This design was run with modified .lib files in place of the original ASAP7 PDK's. Gate delays, capacitances and power were changed (see the excerpt below), so these are not the results of the original ASAP7. The PDK's .lef, .gds and wire RC files are unchanged.

[src/rtl/fdivs_pkg.sv]
// Shared types and constants for the fdivs_seq signed fractional divider.
package fdivs_pkg;

  localparam int unsigned DATA_W = 8;
  localparam int unsigned PROD_W = 2 * DATA_W;
  localparam int unsigned ITER   = DATA_W;
  localparam int unsigned LAT    = ITER + 2;

  localparam logic [7:0] Q_MAX = 8'h7F;
  localparam logic [7:0] Q_MIN = 8'h80;

  typedef enum logic [1:0] {
    IDLE,
    CHECK,
    DIV,
    FIX
  } state_e;

endpackage

[src/rtl/fdivs_step.sv]
// One combinational restoring-division iteration: shift in a dividend bit,
// subtract the divisor magnitude when it fits, and emit the quotient bit.
module fdivs_step #(
  parameter int unsigned W = 9
) (
  input  logic [W-1:0] rem_i,
  input  logic [W-1:0] div_i,
  input  logic         bit_i,
  output logic [W-1:0] rem_o,
  output logic         q_o
);

  logic [W:0] trial;

  always_comb begin
    trial = {rem_i, bit_i};
    q_o   = (trial >= {1'b0, div_i});
    rem_o = q_o ? W'(trial - {1'b0, div_i}) : trial[W-1:0];
  end

endmodule

[src/rtl/fdivs_seq.sv]
// Sequential signed 1.15 / 1.7 fractional divider (inverse of FMULS).
// Optional FDIVS_ROUND_EN: round quotient to nearest, ties away from zero.
module fdivs_seq #(
  parameter int unsigned DATA_W = 8,
  parameter int unsigned ITER   = DATA_W
) (
  input  logic              i_clk,
  input  logic              i_rst,
  input  logic              i_start,
  input  logic [DATA_W-1:0] i_r1,
  input  logic [DATA_W-1:0] i_r0,
  input  logic [DATA_W-1:0] i_rr,
  output logic              o_busy,
  output logic              o_done,
  output logic [DATA_W-1:0] o_q,
  output logic [DATA_W-1:0] o_rem,
  output logic              o_ovf,
  output logic              o_dbz
);

  import fdivs_pkg::*;

  localparam int unsigned PW    = 2 * DATA_W;
  localparam int unsigned RW    = DATA_W + 1;
  localparam int unsigned CNT_W = $clog2(ITER + 1);

  state_e              state_q;
  logic [PW-1:0]       prod_q;
  logic [DATA_W-1:0]   rr_q;
  logic [RW-1:0]       acc_q;
  logic [RW-1:0]       vmag_q;
  logic [DATA_W-1:0]   sh_q;
  logic [CNT_W-1:0]    cnt_q;
  logic                dbz_q, ovf_q;
  logic                busy_q, done_q;
  logic [DATA_W-1:0]   q_q, rem_q;
  logic                ovf_o_q, dbz_o_q;

  // CHECK-stage magnitudes and error flags
  logic signed [PW-1:0] d_s;
  logic [PW:0]          d_ext, dmag;
  logic [RW-1:0]        v_ext, vmag;
  logic                 dbz_c, ovf_c;

  always_comb begin
    d_s   = $signed(prod_q) >>> 1;
    d_ext = {d_s[PW-1], d_s};
    dmag  = d_ext[PW] ? -d_ext : d_ext;
    v_ext = {rr_q[DATA_W-1], rr_q};
    vmag  = v_ext[RW-1] ? -v_ext : v_ext;
    dbz_c = (rr_q == '0);
    ovf_c = !dbz_c && (dmag >= {1'b0, vmag, {(DATA_W-1){1'b0}}});
  end

  logic [RW-1:0] step_rem;
  logic          step_q;

  fdivs_step #(.W(RW)) u_step (
    .rem_i (acc_q),
    .div_i (vmag_q),
    .bit_i (sh_q[DATA_W-1]),
    .rem_o (step_rem),
    .q_o   (step_q)
  );

  // FIX-stage result selection
  logic              neg_d, neg_q;
  logic [DATA_W-1:0] qmag;
  logic [DATA_W-1:0] q_d, rem_d;
  logic              ovf_d;

  always_comb begin
    neg_d = prod_q[PW-1];
    neg_q = neg_d ^ rr_q[DATA_W-1];
    qmag  = sh_q;
    q_d   = '0;
    rem_d = '0;
    ovf_d = 1'b0;
    if (dbz_q) begin
      q_d = neg_d ? Q_MIN : Q_MAX;
    end else if (ovf_q) begin
      q_d   = neg_q ? Q_MIN : Q_MAX;
      ovf_d = 1'b1;
    end else begin
`ifdef FDIVS_ROUND_EN
      if ({acc_q, 1'b0} >= {1'b0, vmag_q}) qmag = qmag + DATA_W'(1);
`endif
      // qmag is below 128 here unless rounding carried it up to exactly 128
      if (qmag[DATA_W-1]) begin
        q_d   = neg_q ? Q_MIN : Q_MAX;
        ovf_d = 1'b1;
      end else begin
        q_d = neg_q ? -qmag : qmag;
      end
      rem_d = neg_d ? -acc_q[DATA_W-1:0] : acc_q[DATA_W-1:0];
    end
  end

  always_ff @(posedge i_clk) begin
    if (i_rst) begin
      state_q <= IDLE;
      prod_q  <= '0;
      rr_q    <= '0;
      acc_q   <= '0;
      vmag_q  <= '0;
      sh_q    <= '0;
      cnt_q   <= '0;
      dbz_q   <= 1'b0;
      ovf_q   <= 1'b0;
      busy_q  <= 1'b0;
      done_q  <= 1'b0;
      q_q     <= '0;
      rem_q   <= '0;
      ovf_o_q <= 1'b0;
      dbz_o_q <= 1'b0;
    end else begin
      done_q <= 1'b0;
      case (state_q)
        IDLE: begin
          if (i_start) begin
            prod_q  <= {i_r1, i_r0};
            rr_q    <= i_rr;
            busy_q  <= 1'b1;
            state_q <= CHECK;
          end
        end
        CHECK: begin
          acc_q   <= dmag[PW:DATA_W];
          sh_q    <= dmag[DATA_W-1:0];
          vmag_q  <= vmag;
          dbz_q   <= dbz_c;
          ovf_q   <= ovf_c;
          cnt_q   <= CNT_W'(ITER - 1);
          state_q <= DIV;
        end
        DIV: begin
          // sh_q shifts dividend bits out and quotient bits in
          acc_q <= step_rem;
          sh_q  <= {sh_q[DATA_W-2:0], step_q};
          cnt_q <= cnt_q - CNT_W'(1);
          if (cnt_q == '0) state_q <= FIX;
        end
        FIX: begin
          q_q     <= q_d;
          rem_q   <= rem_d;
          ovf_o_q <= ovf_d;
          dbz_o_q <= dbz_q;
          done_q  <= 1'b1;
          busy_q  <= 1'b0;
          state_q <= IDLE;
        end
        default: state_q <= IDLE;
      endcase
    end
  end

  assign o_busy = busy_q;
  assign o_done = done_q;
  assign o_q    = q_q;
  assign o_rem  = rem_q;
  assign o_ovf  = ovf_o_q;
  assign o_dbz  = dbz_o_q;

endmodule

[config.mk]
export PLATFORM = asap7
export DESIGN_NAME = fdivs_seq
export DESIGN_NICKNAME = d
export VERILOG_FILES = /design/src/rtl/fdivs_pkg.sv /design/src/rtl/fdivs_step.sv /design/src/rtl/fdivs_seq.sv
export SDC_FILE = /design/constraint.sdc
export NUM_CORES = 1
export LEC_CHECK = 0
export BUFFER_PORTS_ARGS = -buffer_cell BUFx2_ASAP7_75t_R
export CAP_MARGIN = 20
export CORE_AREA = 1 1 11.4 13.7
export CORNER = WC
export CTS_BUF_LIST = BUFx4_ASAP7_75t_R
export CTS_CLUSTER_SIZE = 24
export DETAILED_ROUTE_END_ITERATION = 8
export DIE_AREA = 0 0 12.4 14.7
export PLACE_DENSITY = 0.75
export SYNTH_ARGS = -nofsm -noshare
export SYNTH_HDL_FRONTEND = slang
export SYNTH_SLANG_ARGS = --single-unit
export WC_NLDM_LIB_FILES = /design/modified/asap7sc7p5t_AO_RVT_SS_nldm_211120.lib /design/modified/asap7sc7p5t_INVBUF_RVT_SS_nldm_220122.lib /design/modified/asap7sc7p5t_OA_RVT_SS_nldm_211120.lib /design/modified/asap7sc7p5t_SIMPLE_RVT_SS_nldm_211120.lib /design/modified/asap7sc7p5t_SEQ_RVT_SS_nldm_220123.lib
[constraint.sdc]
# times in ps, capacitances in fF
create_clock -name i_clk -period 1030 [get_ports i_clk]
set_clock_uncertainty 20 [all_clocks]
set_input_delay 103 -clock i_clk [delete_from_list [all_inputs] [get_ports i_clk]]
set_output_delay 103 -clock i_clk [all_outputs]
set_load 2 [all_outputs]
[asap7_excerpts/config.mk]
# Excerpt of asap7/config.mk
# The design's config.mk overrides what is set with ?=.
export DONT_USE_CELLS          = *x1p*_ASAP7* *xp*_ASAP7*
export DONT_USE_CELLS          += SDF* ICG*
export PLACE_DENSITY ?= 0.60
export MIN_ROUTING_LAYER       ?= M2
export MIN_CLK_ROUTING_LAYER   ?= M4
export MAX_ROUTING_LAYER       ?= M7
[asap7_excerpts/tech.lef]
# Excerpt of asap7/lef/asap7_tech_1x_201209.lef
LAYER M1
  TYPE ROUTING ;
  DIRECTION VERTICAL ;
  PITCH 0.036 ;
  WIDTH 0.018 ;
END M1
LAYER M2
  TYPE ROUTING ;
  DIRECTION HORIZONTAL ;
  WIDTH 0.018 ;
  PITCH 0.045 0.036 ;
END M2
LAYER M3
  TYPE ROUTING ;
  DIRECTION VERTICAL ;
  PITCH 0.036 ;
  WIDTH 0.018 ;
END M3
LAYER M4
  TYPE ROUTING ;
  DIRECTION HORIZONTAL ;
  PITCH 0.048 ;
  WIDTH 0.024 ;
END M4
LAYER M5
  TYPE ROUTING ;
  DIRECTION VERTICAL ;
  PITCH 0.048 ;
  WIDTH 0.024 ;
END M5
LAYER M6
  TYPE ROUTING ;
  DIRECTION HORIZONTAL ;
  PITCH 0.064 ;
  WIDTH 0.032 ;
END M6
LAYER M7
  TYPE ROUTING ;
  DIRECTION VERTICAL ;
  PITCH 0.064 ;
  WIDTH 0.032 ;
  TYPE ROUTING ;
  DIRECTION VERTICAL ;
END M7
# Excerpt of asap7/lef/asap7sc7p5t_28_R_1x_220121a.lef
SITE asap7sc7p5t
  CLASS CORE ;
  SIZE 0.054 BY 0.270 ;
END asap7sc7p5t
[asap7_excerpts/setRC.tcl]
# Excerpt of asap7/setRC.tcl
# kohm/um and fF/um, for estimates until the routed wires are extracted.
set_layer_rc -layer M2 -resistance 4.62311E-02 -capacitance 1.84542E-01
set_layer_rc -layer M3 -resistance 3.63251E-02 -capacitance 1.53955E-01
set_layer_rc -layer M4 -resistance 2.03083E-02 -capacitance 1.89434E-01
set_layer_rc -layer M5 -resistance 1.93005E-02 -capacitance 1.71593E-01
set_layer_rc -layer M6 -resistance 1.18619E-02 -capacitance 1.76146E-01
set_layer_rc -layer M7 -resistance 1.25311E-02 -capacitance 1.47030E-01
set_wire_rc -signal -resistance 3.23151E-02 -capacitance 1.73323E-01
set_wire_rc -clock -resistance 5.13971E-02 -capacitance 1.44549E-01
[asap7_excerpts/modified/cells.lib]
/* Modified .lib (not the original ASAP7 values) */
/* An excerpt, not the whole library; the values are the modified ones that the flow read. Cells:
   for some kinds of gate, the type with the most total area after synthesis of run 1. Some cells of
   the worst setup path after layout of run 1 are included. Delay tables are given for some arcs of
   that path, cut to the rows and columns near its slews and loads. Where several tables fit an
   arc's edges, the slowest sets its delay; tables that set no delay on this path are left out.
   Further tables are examples, with their first few index points only. All files have the units and
   conditions of the first. Everything else is left out. */
/* /design/modified/asap7sc7p5t_AO_RVT_SS_nldm_211120.lib (modified) */
library (asap7sc7p5t_AO_RVT_SS_nldm_211120) {
  delay_model : table_lookup;
  capacitive_load_unit (1,ff);
  leakage_power_unit : "1pW";
  time_unit : "1ps";
  voltage_unit : "1V";
  input_threshold_pct_fall : 50;
  input_threshold_pct_rise : 50;
  nom_voltage : 0.63;
  output_threshold_pct_fall : 50;
  output_threshold_pct_rise : 50;
  slew_lower_threshold_pct_fall : 10;
  slew_lower_threshold_pct_rise : 10;
  slew_upper_threshold_pct_fall : 90;
  slew_upper_threshold_pct_rise : 90;
  lu_table_template (delay_template_7x7_x1) {
    variable_1 : input_net_transition;
    variable_2 : total_output_net_capacitance;
  }
  cell (AO21x1_ASAP7_75t_R) {
    area : 0.08748;
    leakage_power () {
      value : 1132.85;
    }
    pin (Y) {
      direction : output;
      function : "(A1 * A2) + (B)";
      max_capacitance : 46.08;
    }
    pin (A1) {
      direction : input;
      capacitance : 0.565957;
    }
    pin (A2) {
      direction : input;
      capacitance : 0.581077;
    }
    pin (B) {
      direction : input;
      capacitance : 0.582055;
    }
  }
  cell (AO32x1_ASAP7_75t_R) {
    area : 0.11664;
    pin (Y) {
      direction : output;
      function : "(A1 * A2 * A3) + (B1 * B2)";
      max_capacitance : 46.08;
      timing () {
        related_pin : "A2";
        timing_sense : positive_unate;
        timing_type : combinational;
        when : "(A1 * A3 * B1 * !B2)";
        cell_rise (delay_template_7x7_x1) {
          index_1 ("40, 80");
          index_2 ("0.72, 1.44");
          values ( \
            "44.8179, 51.2135", \
            "53.3886, 59.9136" \
          );
        }
      }
    }
    pin (A1) {
      direction : input;
      capacitance : 0.513676;
    }
    pin (A2) {
      direction : input;
      capacitance : 0.421139;
    }
    pin (A3) {
      direction : input;
      capacitance : 0.474269;
    }
    pin (B1) {
      direction : input;
      capacitance : 0.456931;
    }
    pin (B2) {
      direction : input;
      capacitance : 0.410403;
    }
  }
}
/* /design/modified/asap7sc7p5t_INVBUF_RVT_SS_nldm_220122.lib (modified) */
library (asap7sc7p5t_INVBUF_RVT_SS_nldm_211120) {
  lu_table_template (delay_template_7x7_x1) {
    variable_1 : input_net_transition;
    variable_2 : total_output_net_capacitance;
  }
  cell (BUFx2_ASAP7_75t_R) {
    area : 0.0729;
    leakage_power () {
      value : 1225.84;
    }
    pin (Y) {
      direction : output;
      function : "A";
      max_capacitance : 92.16;
      timing () {
        related_pin : "A";
        timing_sense : positive_unate;
        timing_type : combinational;
        cell_rise (delay_template_7x7_x1) {
          index_1 ("5, 10, 20");
          index_2 ("1.44, 2.88, 5.76");
          values ( \
            "23.919, 29.1107, 38.5781", \
            "25.7781, 30.9931, 40.3631", \
            "29.2991, 34.467, 43.9431" \
          );
        }
      }
    }
    pin (A) {
      direction : input;
      capacitance : 0.68884;
    }
  }
  cell (INVx1_ASAP7_75t_R) {
    area : 0.04374;
    leakage_power () {
      value : 707.158;
    }
    pin (Y) {
      direction : output;
      function : "!A";
      max_capacitance : 46.08;
      timing () {
        related_pin : "A";
        timing_sense : negative_unate;
        timing_type : combinational;
        cell_fall (delay_template_7x7_x1) {
          index_1 ("40, 80, 160");
          index_2 ("1.44, 2.88, 5.76");
          values ( \
            "21.8862, 29.6895, 42.6614", \
            "29.9971, 40.9459, 57.0499", \
            "40.7989, 55.8859, 78.7451" \
          );
        }
      }
    }
    pin (A) {
      direction : input;
      capacitance : 0.625067;
    }
  }
}
/* /design/modified/asap7sc7p5t_OA_RVT_SS_nldm_211120.lib (modified) */
library (asap7sc7p5t_OA_RVT_SS_nldm_211120) {
  lu_table_template (delay_template_7x7_x1) {
    variable_1 : input_net_transition;
    variable_2 : total_output_net_capacitance;
  }
  power_lut_template (power_template_7x7_x1) {
    variable_1 : input_transition_time;
    variable_2 : total_output_net_capacitance;
  }
  cell (OA211x2_ASAP7_75t_R) {
    area : 0.11664;
    leakage_power () {
      value : 1346.83;
    }
    pin (Y) {
      direction : output;
      function : "(A1 * B * C) + (A2 * B * C)";
      max_capacitance : 92.16;
      internal_power () {
        related_pin : "C";
        when : "(!A1 * A2 * B)";
        rise_power (power_template_7x7_x1) {
          index_1 ("5, 10");
          index_2 ("1.44, 2.88");
          values ( \
            "0.125457, 0.128745", \
            "0.124868, 0.128165" \
          );
        }
      }
    }
    pin (A1) {
      direction : input;
      capacitance : 0.651626;
    }
    pin (A2) {
      direction : input;
      capacitance : 0.69322;
    }
    pin (B) {
      direction : input;
      capacitance : 0.525516;
    }
    pin (C) {
      direction : input;
      capacitance : 0.540225;
    }
  }
  cell (OAI21x1_ASAP7_75t_R) {
    area : 0.11664;
    pin (Y) {
      direction : output;
      function : "(!A1 * !A2) + (!B)";
      max_capacitance : 46.08;
      timing () {
        related_pin : "A2";
        timing_sense : negative_unate;
        timing_type : combinational;
        cell_fall (delay_template_7x7_x1) {
          index_1 ("10, 20, 40, 80");
          index_2 ("2.88, 5.76, 11.52");
          values ( \
            "20.1201, 31.7124, 54.7972", \
            "22.5695, 34.188, 57.3122", \
            "27.4043, 39.1494, 62.1344", \
            "35.1031, 48.4812, 72.1257" \
          );
        }
      }
    }
    pin (A1) {
      direction : input;
      capacitance : 1.48067;
    }
    pin (A2) {
      direction : input;
      capacitance : 1.25909;
    }
    pin (B) {
      direction : input;
      capacitance : 1.68129;
    }
  }
}
/* /design/modified/asap7sc7p5t_SIMPLE_RVT_SS_nldm_211120.lib (modified) */
library (asap7sc7p5t_SIMPLE_RVT_SS_nldm_211120) {
  lu_table_template (delay_template_7x7_x1) {
    variable_1 : input_net_transition;
    variable_2 : total_output_net_capacitance;
  }
  power_lut_template (power_template_7x7_x1) {
    variable_1 : input_transition_time;
    variable_2 : total_output_net_capacitance;
  }
  cell (AND2x2_ASAP7_75t_R) {
    area : 0.08748;
    leakage_power () {
      value : 1942.28;
    }
    pin (Y) {
      direction : output;
      function : "(A * B)";
      max_capacitance : 92.16;
      timing () {
        related_pin : "B";
        timing_sense : positive_unate;
        timing_type : combinational;
        cell_fall (delay_template_7x7_x1) {
          index_1 ("10, 20, 40");
          index_2 ("1.44, 2.88, 5.76");
          values ( \
            "36.1601, 41.8039, 51.356", \
            "40.4503, 46.0913, 55.6652", \
            "49.0918, 54.6294, 64.0948" \
          );
        }
      }
    }
    pin (A) {
      direction : input;
      capacitance : 0.59517;
    }
    pin (B) {
      direction : input;
      capacitance : 0.652216;
    }
  }
  cell (FAx1_ASAP7_75t_R) {
    area : 0.20412;
    pin (CON) {
      direction : output;
      function : "(!A * !B) + (!A * !CI) + (!B * !CI)";
      max_capacitance : 46.08;
      timing () {
        related_pin : "B";
        timing_sense : negative_unate;
        timing_type : combinational;
        when : "(!A * CI)";
        cell_rise (delay_template_7x7_x1) {
          index_1 ("10, 20, 40, 80, 160");
          index_2 ("0.72, 1.44, 2.88, 5.76");
          values ( \
            "39.8029, 51.3726, 74.0436, 118.816", \
            "43.0306, 54.7079, 77.8147, 122.493", \
            "50.3479, 62.0182, 84.8018, 129.745", \
            "64.0251, 77.3807, 100.113, 144.825", \
            "82.1561, 99.9126, 128.993, 177.029" \
          );
        }
      }
    }
    pin (SN) {
      direction : output;
      function : "(A * B * !CI) + (A * !B * CI) + (!A * B * CI) + (!A * !B * !CI)";
      max_capacitance : 46.08;
    }
    pin (A) {
      direction : input;
      capacitance : 1.84956;
    }
    pin (B) {
      direction : input;
      capacitance : 2.02375;
    }
    pin (CI) {
      direction : input;
      capacitance : 1.53571;
    }
  }
  cell (MAJx2_ASAP7_75t_R) {
    area : 0.13122;
    leakage_power () {
      value : 2233.24;
    }
    pin (Y) {
      direction : output;
      function : "(A * B) + (A * C) + (B * C)";
      max_capacitance : 92.16;
    }
    pin (A) {
      direction : input;
      capacitance : 0.611468;
    }
    pin (B) {
      direction : input;
      capacitance : 1.15085;
    }
    pin (C) {
      direction : input;
      capacitance : 0.970883;
    }
  }
  cell (NAND2x1_ASAP7_75t_R) {
    area : 0.08748;
    leakage_power () {
      value : 815.92;
    }
    pin (Y) {
      direction : output;
      function : "(!A) + (!B)";
      max_capacitance : 46.08;
    }
    pin (A) {
      direction : input;
      capacitance : 1.00814;
    }
    pin (B) {
      direction : input;
      capacitance : 1.00764;
    }
  }
  cell (NAND2x2_ASAP7_75t_R) {
    area : 0.1458;
    pin (Y) {
      direction : output;
      function : "(!A) + (!B)";
      max_capacitance : 92.16;
      timing () {
        related_pin : "A";
        timing_sense : negative_unate;
        timing_type : combinational;
        cell_rise (delay_template_7x7_x1) {
          index_1 ("80, 160");
          index_2 ("2.88, 5.76");
          values ( \
            "54.6929, 70.1628", \
            "74.4159, 95.4443" \
          );
        }
      }
    }
    pin (A) {
      direction : input;
      capacitance : 1.95243;
    }
    pin (B) {
      direction : input;
      capacitance : 2.08294;
    }
  }
  cell (NOR2x1_ASAP7_75t_R) {
    area : 0.08748;
    leakage_power () {
      value : 1014.4;
    }
    pin (Y) {
      direction : output;
      function : "(!A * !B)";
      max_capacitance : 46.08;
      timing () {
        related_pin : "A";
        timing_sense : negative_unate;
        timing_type : combinational;
        cell_rise (delay_template_7x7_x1) {
          index_1 ("5, 10, 20");
          index_2 ("0.72, 1.44");
          values ( \
            "14.9208, 19.8964", \
            "16.6672, 21.6797", \
            "19.6904, 24.7403" \
          );
        }
      }
    }
    pin (A) {
      direction : input;
      capacitance : 1.16585;
    }
    pin (B) {
      direction : input;
      capacitance : 1.18501;
    }
  }
  cell (OR3x1_ASAP7_75t_R) {
    area : 0.08748;
    leakage_power () {
      value : 636.922;
    }
    pin (Y) {
      direction : output;
      function : "(A) + (B) + (C)";
      max_capacitance : 46.08;
      timing () {
        related_pin : "A";
        timing_sense : positive_unate;
        timing_type : combinational;
        cell_rise (delay_template_7x7_x1) {
          index_1 ("5, 10, 20");
          index_2 ("0.72, 1.44, 2.88");
          values ( \
            "21.9459, 27.5056, 38.1591", \
            "23.9354, 29.5225, 40.2262", \
            "27.9031, 33.4605, 44.0425" \
          );
        }
      }
    }
    pin (A) {
      direction : input;
      capacitance : 0.565654;
    }
    pin (B) {
      direction : input;
      capacitance : 0.52623;
    }
    pin (C) {
      direction : input;
      capacitance : 0.526767;
    }
  }
  cell (XNOR2x2_ASAP7_75t_R) {
    area : 0.16038;
    leakage_power () {
      value : 3050.36;
    }
    pin (Y) {
      direction : output;
      function : "(A * B) + (!A * !B)";
      max_capacitance : 92.16;
      timing () {
        related_pin : "A";
        timing_sense : positive_unate;
        timing_type : combinational;
        when : "B";
        cell_rise (delay_template_7x7_x1) {
          index_1 ("5, 10, 20");
          index_2 ("1.44, 2.88, 5.76");
          values ( \
            "25.4585, 30.1568, 38.2748", \
            "26.515, 31.215, 39.3338", \
            "28.5974, 33.2888, 41.4101" \
          );
        }
      }
      internal_power () {
        related_pin : "B";
        when : "!A";
        rise_power (power_template_7x7_x1) {
          index_1 ("5, 10");
          index_2 ("1.44, 2.88");
          values ( \
            "0.311224, 0.315665", \
            "0.308377, 0.312723" \
          );
        }
      }
    }
    pin (A) {
      direction : input;
      capacitance : 0.974366;
    }
    pin (B) {
      direction : input;
      capacitance : 0.927494;
    }
  }
}
/* /design/modified/asap7sc7p5t_SEQ_RVT_SS_nldm_220123.lib (modified) */
library (asap7sc7p5t_SEQ_RVT_SS_nldm_220123) {
  lu_table_template (delay_template_7x7) {
    variable_1 : input_net_transition;
    variable_2 : total_output_net_capacitance;
  }
  power_lut_template (passive_power_template_7x1) {
    variable_1 : input_transition_time;
  }
  cell (DFFHQNx1_ASAP7_75t_R) {
    area : 0.2916;
    leakage_power () {
      value : 3400.1;
    }
    pin (QN) {
      direction : output;
      function : "IQN";
      max_capacitance : 46.08;
      timing () {
        related_pin : "CLK";
        timing_sense : non_unate;
        timing_type : rising_edge;
        cell_rise (delay_template_7x7) {
          index_1 ("10, 20, 40, 80");
          index_2 ("0.72, 1.44, 2.88");
          values ( \
            "94.0317, 104.188, 120.836", \
            "98.9263, 109.076, 125.718", \
            "107.969, 118.117, 134.76", \
            "121.708, 131.896, 148.542" \
          );
        }
      }
    }
    pin (CLK) {
      direction : input;
      capacitance : 0.504701;
      internal_power () {
        when : "(!D * !QN)";
        fall_power (passive_power_template_7x1) {
          index_1 ("5, 10");
          values ( \
            "0.23919, 0.238075" \
          );
        }
      }
    }
    pin (D) {
      direction : input;
      capacitance : 0.59294;
    }
    ff (IQN,IQNN) {
      clocked_on : "CLK";
      next_state : "!D";
    }
  }
}
Results with the modified .lib:
### Use of the excerpt's cells after synthesis of run 1

Instances and area:

| library cell | number | area of all instances (um^2) |
|---|---|---|
| DFFHQNx1 | 76 | 22.162 |
| OA211x2 | 48 | 5.599 |
| XNOR2x2 | 30 | 4.811 |
| AO21x1 | 40 | 3.499 |
| NAND2x1 | 40 | 3.499 |
| AND2x2 | 35 | 3.062 |
| INVx1 | 58 | 2.537 |
| BUFx2 | 29 | 2.114 |
| NOR2x1 | 23 | 2.012 |
| OR3x1 | 22 | 1.925 |
| MAJx2 | 9 | 1.181 |
| OAI21x1 | 10 | 1.166 |
| AO32x1 | 9 | 1.050 |
| FAx1 | 3 | 0.612 |
| NAND2x2 | 1 | 0.146 |
| other types (26) | 120 | 14.507 |
| total | 553 | 69.882 |

### Slew, load and delay along the final worst setup path of run 1

Loads are pin plus wire capacitance. Wire resistance can move a delay away from a plain table lookup.

| launch | value |
|---|---|
| kind | register to register |
| launch clock arrival | 94.6 ps |

Arcs:

| library cell | arc | transitions | wire delay to the input (ps) | input transition (ps) | output load (fF) | cell delay (ps) | arrival at the output (ps) |
|---|---|---|---|---|---|---|---|
| DFFHQNx1 | CLK to QN | rise to rise | 0.0 | 36.1 | 1.29 | 114.2 | 208.8 |
| INVx1 | A to Y | rise to fall | 0.0 | 48.3 | 2.61 | 30.4 | 239.2 |
| AND2x2 | B to Y | fall to fall | 0.1 | 34.5 | 2.74 | 51.7 | 290.9 |
| FAx1 | B to CON | fall to rise | 0.2 | 27.2 | 0.66 | 44.6 | 335.8 |
| INVx1 | A to Y | rise to fall | 0.0 | 74.2 | 2.09 | 33.5 | 369.3 |
| FAx1 | B to CON | fall to rise | 0.1 | 36.8 | 1.75 | 65.8 | 435.2 |
| INVx1 | A to Y | rise to fall | 0.1 | 122.2 | 2.07 | 41.3 | 476.6 |
| FAx1 | B to CON | fall to rise | 0.1 | 46.4 | 2.36 | 79.0 | 555.7 |
| MAJx2 | C to Y | rise to rise | 0.3 | 132.9 | 1.06 | 70.7 | 626.7 |
| MAJx2 | C to Y | rise to rise | 0.1 | 24.7 | 2.22 | 50.9 | 677.7 |
| MAJx2 | C to Y | rise to rise | 0.2 | 34.3 | 2.25 | 54.2 | 732.1 |
| OAI21x1 | A2 to Y | rise to fall | 0.2 | 34.5 | 7.94 | 45.8 | 778.1 |
| NAND2x2 | A to Y | fall to rise | 1.7 | 87.3 | 4.98 | 67.9 | 847.6 |
| AO32x1 | A2 to Y | rise to rise | 0.5 | 78.3 | 0.83 | 54.0 | 902.2 |
| AND2x2 | B to Y | rise to rise | 0.1 | 24.8 | 0.68 | 37.7 | 939.9 |

| at the end point | value |
|---|---|
| arrival time | 940.0 ps |
| required time | 1081.1 ps |
| setup slack | 141.2 ps |

Results with the modified .lib:
==> summary.md, run 1 <==
| Metric | Value |
|---|---|
| Status | complete, no violations |
| Netlist Area Pre-Place | 69.88 um^2 |
| CP peak stage delay | approximately 110 ps |
| # nets final | 614 |
| CTS tree | done |
| CP max-delay cell | DFFHQNx1 |
| Vias in the first global route | approximately 4600 |
| Crit path cell chain | INVx1 > AND2x2 > FAx1 > INVx1 > FAx1 > INVx1 > FAx1 > MAJx2 > MAJx2 > MAJx2 > OAI21x1 > NAND2x2 > AO32x1 > AND2x2 |
| Filler cell count | roughly 700 |
| Area grow syn2layout | 7.490% |
| Final period util | between 80% and 90% |
| Crit path launch type | flop |
| Unrepaired setup endpoints after global routing | no |
| Crit path max-delay family | adder cells |
| Critical path type | reg -> reg |
| Placed Cells incl. Taps | ~670 |
| Die area | 182.3 um^2 |
| Routability cong. | roughly 0.58 |
| Vias | around 4700 |
| Measured slew at the worst slew-check pin | 257.6 ps |
| Number of detailed-route iterations in the first pass | 3 |
| Die width | between 10 and 15 um |
| Syn Area/Cell | between 0.1 and 0.15 um^2 |
| IO Port Bufs | 45 |
| Fin Hold WS | around 18 ps |
| Setup_tns | 0 ps |
| Vias per Instance | 6.953 |
| Fmax | ~1.1 GHz |
| Chip Height | between 10 and 15 um |
| Seq/Total Area, Yosys | a little under a third |
| Ratio of cells with drive above 1 in the final layout | between 40% and 50% |
| Post-synth ARST share | 0% |
| Slew Limit Fails | 0 |
| Antenna-violating nets left | 0 |
| Yosys warns | 1 |
| CTS root buffer | BUFx4 |
| Cell Rows | 46 |
| Synth Net Count | 583 |
| Synth area leaders | DFFHQNx1 (32%), OA211x2 (8.0%), XNOR2x2 (6.9%) |
| Setup bufs post-CTS | 0 |
| Tightest Hold Check Type | in -> reg |
| Endpoints failing setup | 0 |
| Initial DRC Count | approximately 100 |
| Total wire length | about 1300 um |
| Clk sinks | between 70 and 80 |
| Yosys reg bits | 76 |
| Max_slew headroom | between 10% and 20% |
| Crit path DAT | 940 ps |
| Reg clk slew, reported paths | 40 ps |
| Hold Vio Cnt, Final | 0 |
| Ant diodes | 0 |
| PD cells | approximately 2300 nW/um^2 |
| DRC violations left | 0 |
| CP endpoint kind | flop |
| Post-Synthesis Cells | between 500 and 600 |
| Peak VDD IR | between 900 and 1000 uV |
| Post-CTS Resized | 0 |
| Largest net degree at the start of global routing | between 40 and 50 |
| Minimum clock period | about 890 ps |
| H-tree depth | 3 |
| Max Cap Viol | 0 |
| Top_reg_cell synth | DFFHQNx1 |
| Initial Utilization | between 50% and 60% |
| Total GRT Usage | between 8 and 9% |
| Area fraction of the dominant cell type after synthesis | between 30% and 40% |
| CP max FO | 8 |
| Hold_buf cts | 0 |
| IO Count | between 40 and 50 |
| Wirelength per Cell | 1.863 um |
| Half-perimeter wire length after placement | ~940 um |
| First-pass GRT wire length | 2091 um |
| Buf/Inv on CP | 3 |
| Clk Latency, worst-skew pair | approximately 98 ps |
| Global route overflow | 0 |
| Synth unique cells | slightly above 40 |
| Leak | 0.7732 uW |
| Total power | ~180 uW |
| Num CTS Buffers | 9 |
| Req. time, crit path | approximately 1100 ps |
| Dominant cell type by area after synthesis | DFFHQNx1 |
| Max Root-Sink Buffers | 2 |
| Core Region | 128.8 um^2 |
| Final Non-Filler Cells | approximately 680 |
[area by class of cell]
cell class | instances | area [um^2] | area share, %
multi-input combinational | 385 | 42.37 | 56.41
clock inverter | 7 | 0.4520 | 0.6017
inverter | 59 | 2.610 | 3.474
timing repair buffer | 53 | 3.878 | 5.163
tap | 92 | 2.683 | 3.571
clock buffer | 9 | 0.9185 | 1.223
sequential | 76 | 22.21 | 29.56
[routing by layer]
layer | wire, um | vias up | track usage [%]
M7 | 0 | - | 0
M4 | 97 | 27 | 2.317
M5 | 28 | 0 | 2.610
M1 | - | 1966 | -
M2 | 484 | 2548 | 18.98
M6 | 0 | 0 | 0
M3 | 658 | 194 | 18.93
[registers in the layout, summed over array words and instances, names as in the netlist, 2 cells and up]
name,count
prod_q,15
acc_q,9
vmag_q,8
cnt_q,4
o_q,8
o_rem,8
qmag,8
state_q,2
rr_q,8
[path summary, 6_finish.rpt]
check,to,slack (ps),start,depth (start not counted)
max reg2reg,acc_q[8],141,vmag_q[0],14
min,prod_q[1],18,i_r0[1],2
min reg2reg,o_dbz,94,o_dbz,1
max,acc_q[8],141,vmag_q[0],14
[power breakdown]
group	internal (uW)	total (uW)	switching, uW
registers	41.3	52.8	11.3
logic	40.6	86.8	45.7
clock network	9.44	36.7	27.2
[layout by cell type (no fill, tap or decap), drive strengths merged, types with 4 or more instances in the layout]
cell	n
AO32	10
DFFHQN	76
AND2	35
AND3	17
OAI22	4
INV	66
OA21	31
NOR2	23
AND4	10
AO21	41
AOI21	7
OR3	22
OAI21	10
OR2	9
AO22	5
MAJ	9
BUF	62
XNOR2	30
AOI211	5
NAND2	41
OA211	48
XOR2	12
[cell families (layout without fill, tap and decap cells)]
group,Yosys count,after routing,synth area share [%]
simple gates,166,166,21.97
compound gates,165,165,26.46
buf+inv,92,128,7.657
flops,76,76,31.71
xor+xnor,42,42,9.639
fa+ha+maj,12,12,2.566
[synthesized netlist by cell type (2+ instances only)]
master and instances:
AO21x1 40, FAx1 3, AO22x1 5, AND3x1 16, OA21x2 31, XOR2x2 12, AO31x2 2, OR2x4 2
OA211x2 48, AOI21x1 7, OAI22x1 4, AND5x1 2, AND2x2 35, NOR2x1 23, BUFx6f 2, AO32x1 9
OR3x1 22, BUFx8 2, OR2x2 7, AOI211x1 5, BUFx2 29, OR4x1 3, INVx1 58, XNOR2x2 30
OAI21x1 10, AND4x1 5, MAJx2 9, DFFHQNx1 76, NAND2x1 40, AND4x2 5
[metrics by stage]
step	setup WS (ps)	util, %	instance area (um^2)
after floorplan	160.6	-	69.88
after global placement	154.3	57.27	73.75
after detailed placement	148.1	57.27	73.75
after CTS	146.6	58.33	75.12
after global routing	109.0	58.33	75.12
final	141.2	58.33	75.12
No activity file was read; power rests on OpenSTA's default activity.
==> inputs of run 2 (changes only) <==
--- a/config.mk
+++ b/config.mk
@@ -5,14 +5,15 @@
 export SDC_FILE = /design/constraint.sdc
 export NUM_CORES = 1
 export LEC_CHECK = 0
+export ABC_AREA = 1
 export BUFFER_PORTS_ARGS = -buffer_cell BUFx2_ASAP7_75t_R
 export CAP_MARGIN = 20
-export CORE_AREA = 1 1 11.4 13.7
+export CORE_AREA = 1 1 11.4 13.6
 export CORNER = WC
 export CTS_BUF_LIST = BUFx4_ASAP7_75t_R
 export CTS_CLUSTER_SIZE = 24
 export DETAILED_ROUTE_END_ITERATION = 8
-export DIE_AREA = 0 0 12.4 14.7
+export DIE_AREA = 0 0 12.4 14.6
 export PLACE_DENSITY = 0.75
 export SYNTH_ARGS = -nofsm -noshare
 export SYNTH_HDL_FRONTEND = slang
==> constraint.sdc (replaced) <==
# times in ps, capacitances in fF
create_clock -name i_clk -period 932 [get_ports i_clk]
set_clock_uncertainty 20 [all_clocks]
set_input_delay 93.2 -clock i_clk [delete_from_list [all_inputs] [get_ports i_clk]]
set_output_delay 93.2 -clock i_clk [all_outputs]
set_load 2 [all_outputs]
Results with the modified .lib:
==> run 2 against run 1 <==
Power rose by 29%. Sequential cell count unchanged. Non-clock buffer count rose by 23. Cell area is 2.2% higher. First-iteration DRC count decreased by 41%.
==> summary.md, run 2 <==
| Metric | Value |
|---|---|
| Tightest Hold Check Type | in -> reg |
| CP max-delay cell | DFFHQNx1 |
| Vias in the first global route | roughly 4500 |
| Initial Utilization | about 54% |
| Antenna-violating nets left | 0 |
| Critical path type | reg -> reg |
| CP endpoint kind | flop |
| Number of detailed-route iterations in the first pass | 4 |
| CTS tree | done |
| Setup_tns | 0 ps |
| Max Root-Sink Buffers | 2 |
| Fmax | about 1.2 GHz |
| PD cells | 2952 nW/um^2 |
| Peak VDD IR | ~1200 uV |
| Core Region | between 100 and 150 um^2 |
| Clock power frac | 16.9% |
| Endpoints failing setup | 0 |
| Clk sinks | between 70 and 80 |
| Syn Area/Cell | 0.1251 um^2 |
| Top flop regs | prod_q: 15 flops, acc_q: 9 flops |
| Initial DRC Count | 61 |
| Synth area leaders | DFFHQNx1 (32%), OA21x2 (11%), XOR2x2 (8.6%) |
| Req. time, crit path | just under 1000 ps |
| Largest register FFs | 15 |
| Crit path DAT | between 800 and 900 ps |
| Post-synth ARST share | 0% |
| CTS root buffer | BUFx4 |
| Switch share | 52.19% |
| Seq/Total Area, Yosys | between 30 and 40% |
| Yosys warns | 1 |
| Top_reg_cell synth | DFFHQNx1 |
| H-tree depth | 3 |
| Final period util | between 80% and 90% |
| Leak | 0.7880 uW |
| Comb pwr share | between 50% and 60% |
| Post-synthesis xor/xnor area fraction | approximately a tenth |
| Switching Power | ~120 uW |
| Ratio of cells with drive above 1 in the final layout | 42.65% |
| Die area | 181.0 um^2 |
| Fin Hold WS | between 20 and 25 ps |
| Hold Vio Cnt, Final | 0 |
| First-pass GRT wire length | 2036 um |
| Sequential share of power | between 20 and 30% |
| Vias per Instance | approximately 6.6 |
| CP max FO | 9 |
| Largest family of logic cells by synthesized area | compound AO/OA/AOI/OAI gates |
| Buf/Inv on CP | 6 |
| Commonest non-fill, non-tap cells in the layout | INVx1 (77), OA21x2 (77), DFFHQNx1 (76), BUFx2 (76), XOR2x2 (37) |
| Area grow syn2layout | 11.19% |
| Die width | ~12 um |
| Unrepaired setup endpoints after global routing | no |
| Compound-Gate Fraction of Synth Area | 30.34% |
| Ant diodes | 0 |
| Crit path launch type | flop |
| Num CTS Buffers | 9 |
| Crit path max-delay family | buffers and inverters |
| Crit path cell chain | NOR2x1 > FAx1 > INVx1 > FAx1 > INVx1 > FAx1 > INVx1 > OA21x2 > INVx2 > AO21x2 > INVx2 > NAND2x2 > INVx8 > NAND2x2 > AOI22x1 > NOR2x2 |
| Post-Synthesis Cells | about 550 |
| Vias | between 4000 and 5000 |
| Max Cap Viol | 0 |
| IO Port Bufs | 45 |
| Netlist Area Pre-Place | 69.05 um^2 |
| Chip Height | roughly 15 um |
| Biggest register | prod_q |
| Ranking of synthesized cells by instance count | INVx1 (77), OA21x2 (77), DFFHQNx1 (76) |
| IO Count | 47 |
| Largest net degree at the start of global routing | 31 |
| DRC violations left | 0 |
| Filler cell count | a little under 700 |
| Total wire length | around 1200 um |
| Status | complete, no violations |
| Minimum clock period | just over 800 ps |
| Half-perimeter wire length after placement | about 960 um |
| # nets final | 645 |
| Reg clk slew, reported paths | approximately 36 ps |
| Simple-Gate Fraction of Synth Area | approximately 17% |
| Clk Latency, worst-skew pair | approximately 96 ps |
| CP peak stage delay | roughly 140 ps |
| Routability cong. | 0.5889 |
| Dominant cell type by area after synthesis | DFFHQNx1 |
| Measured slew at the worst slew-check pin | about 240 ps |
| Synth Net Count | 582 |
| Yosys reg bits | 76 |
| Global route overflow | 0 |
| Internal Power | around 110 uW |
| Wirelength per Cell | 1.723 um |
| Setup bufs post-CTS | 0 |
| Cell Rows | 46 |
| Slew Limit Fails | 0 |
| Total GRT Usage | approximately 8.7% |
| Area fraction of the dominant cell type after synthesis | between 30% and 40% |
| Max_slew headroom | 24.05% |
| Adder-cell area share of the yosys netlist | 2.027% |
| Synth unique cells | 37 |
run 2: final timing paths:
path                   from        end  slack [ps]  cells past startpoint
setup / recovery  vmag_q[0]   acc_q[7]         112                     16
hold / removal        i_rst     o_q[7]          20                      2
setup reg to reg  vmag_q[0]   acc_q[7]         112                     16
hold reg to reg   vmag_q[0]  vmag_q[0]         104                      1
run 2: area by class of cell:
cell class	instances	area [um^2]	share of cell area (%)
inverter	83	3.864	5.032
tap	92	2.683	3.494
sequential	76	22.16	28.86
clock inverter	6	0.3499	0.4558
multi-input combinational	369	41.26	53.74
timing repair buffer	76	5.540	7.216
clock buffer	9	0.9185	1.196
run 2: metal layers:
layer | vias to the layer above | track usage [%] | wire length [um]
M5 | 0 | 2.565 | 30
M3 | 166 | 18.83 | 643
M1 | 1944 | - | -
M7 | - | 0 | 0
M4 | 27 | 2.462 | 82
M6 | 0 | 0 | 0
M2 | 2541 | 18.04 | 470
run 2: cells by family after synthesis:
family | count (synthesis)
and+or+nand+nor | 122
xor gates and xnor gates | 45
buffers and inverters | 107
AOI/OAI and AO/OA | 193
adders and majority gates | 9
DFF | 76
run 2: repair_timing:
item                                   in CTS  in global routing
hold buffers                               23                  0
resized for setup                           0                  0
endpoints found under the hold margin      23                  0
run 2: power groups by stage:
stage               Sequential, uW  Clock (uW)  Combinational [uW]
floorplan                     58.1           0                 118
global placement              59.5           0                 128
detailed placement            59.8           0                 129
CTS                           58.2        38.8                 130
global route                  58.8        41.3                 136
finish                        58.1        38.3                 130
run 2: metrics by stage:
step | instances | cell area (um^2) | utilization, % | setup WS [ps] | total power (uW)
CTS | 711 | 76.78 | 59.62 | 110.7 | 227.3
global placement | 673 | 73.83 | 57.34 | 123.4 | 187.0
finish | 711 | 76.78 | 59.62 | 112.3 | 226.7
detailed placement | 673 | 73.83 | 57.34 | 114.9 | 188.8
global route | 711 | 76.78 | 59.62 | 76.21 | 236.6
floorplan | 552 | 69.05 | - | 92.64 | 175.8
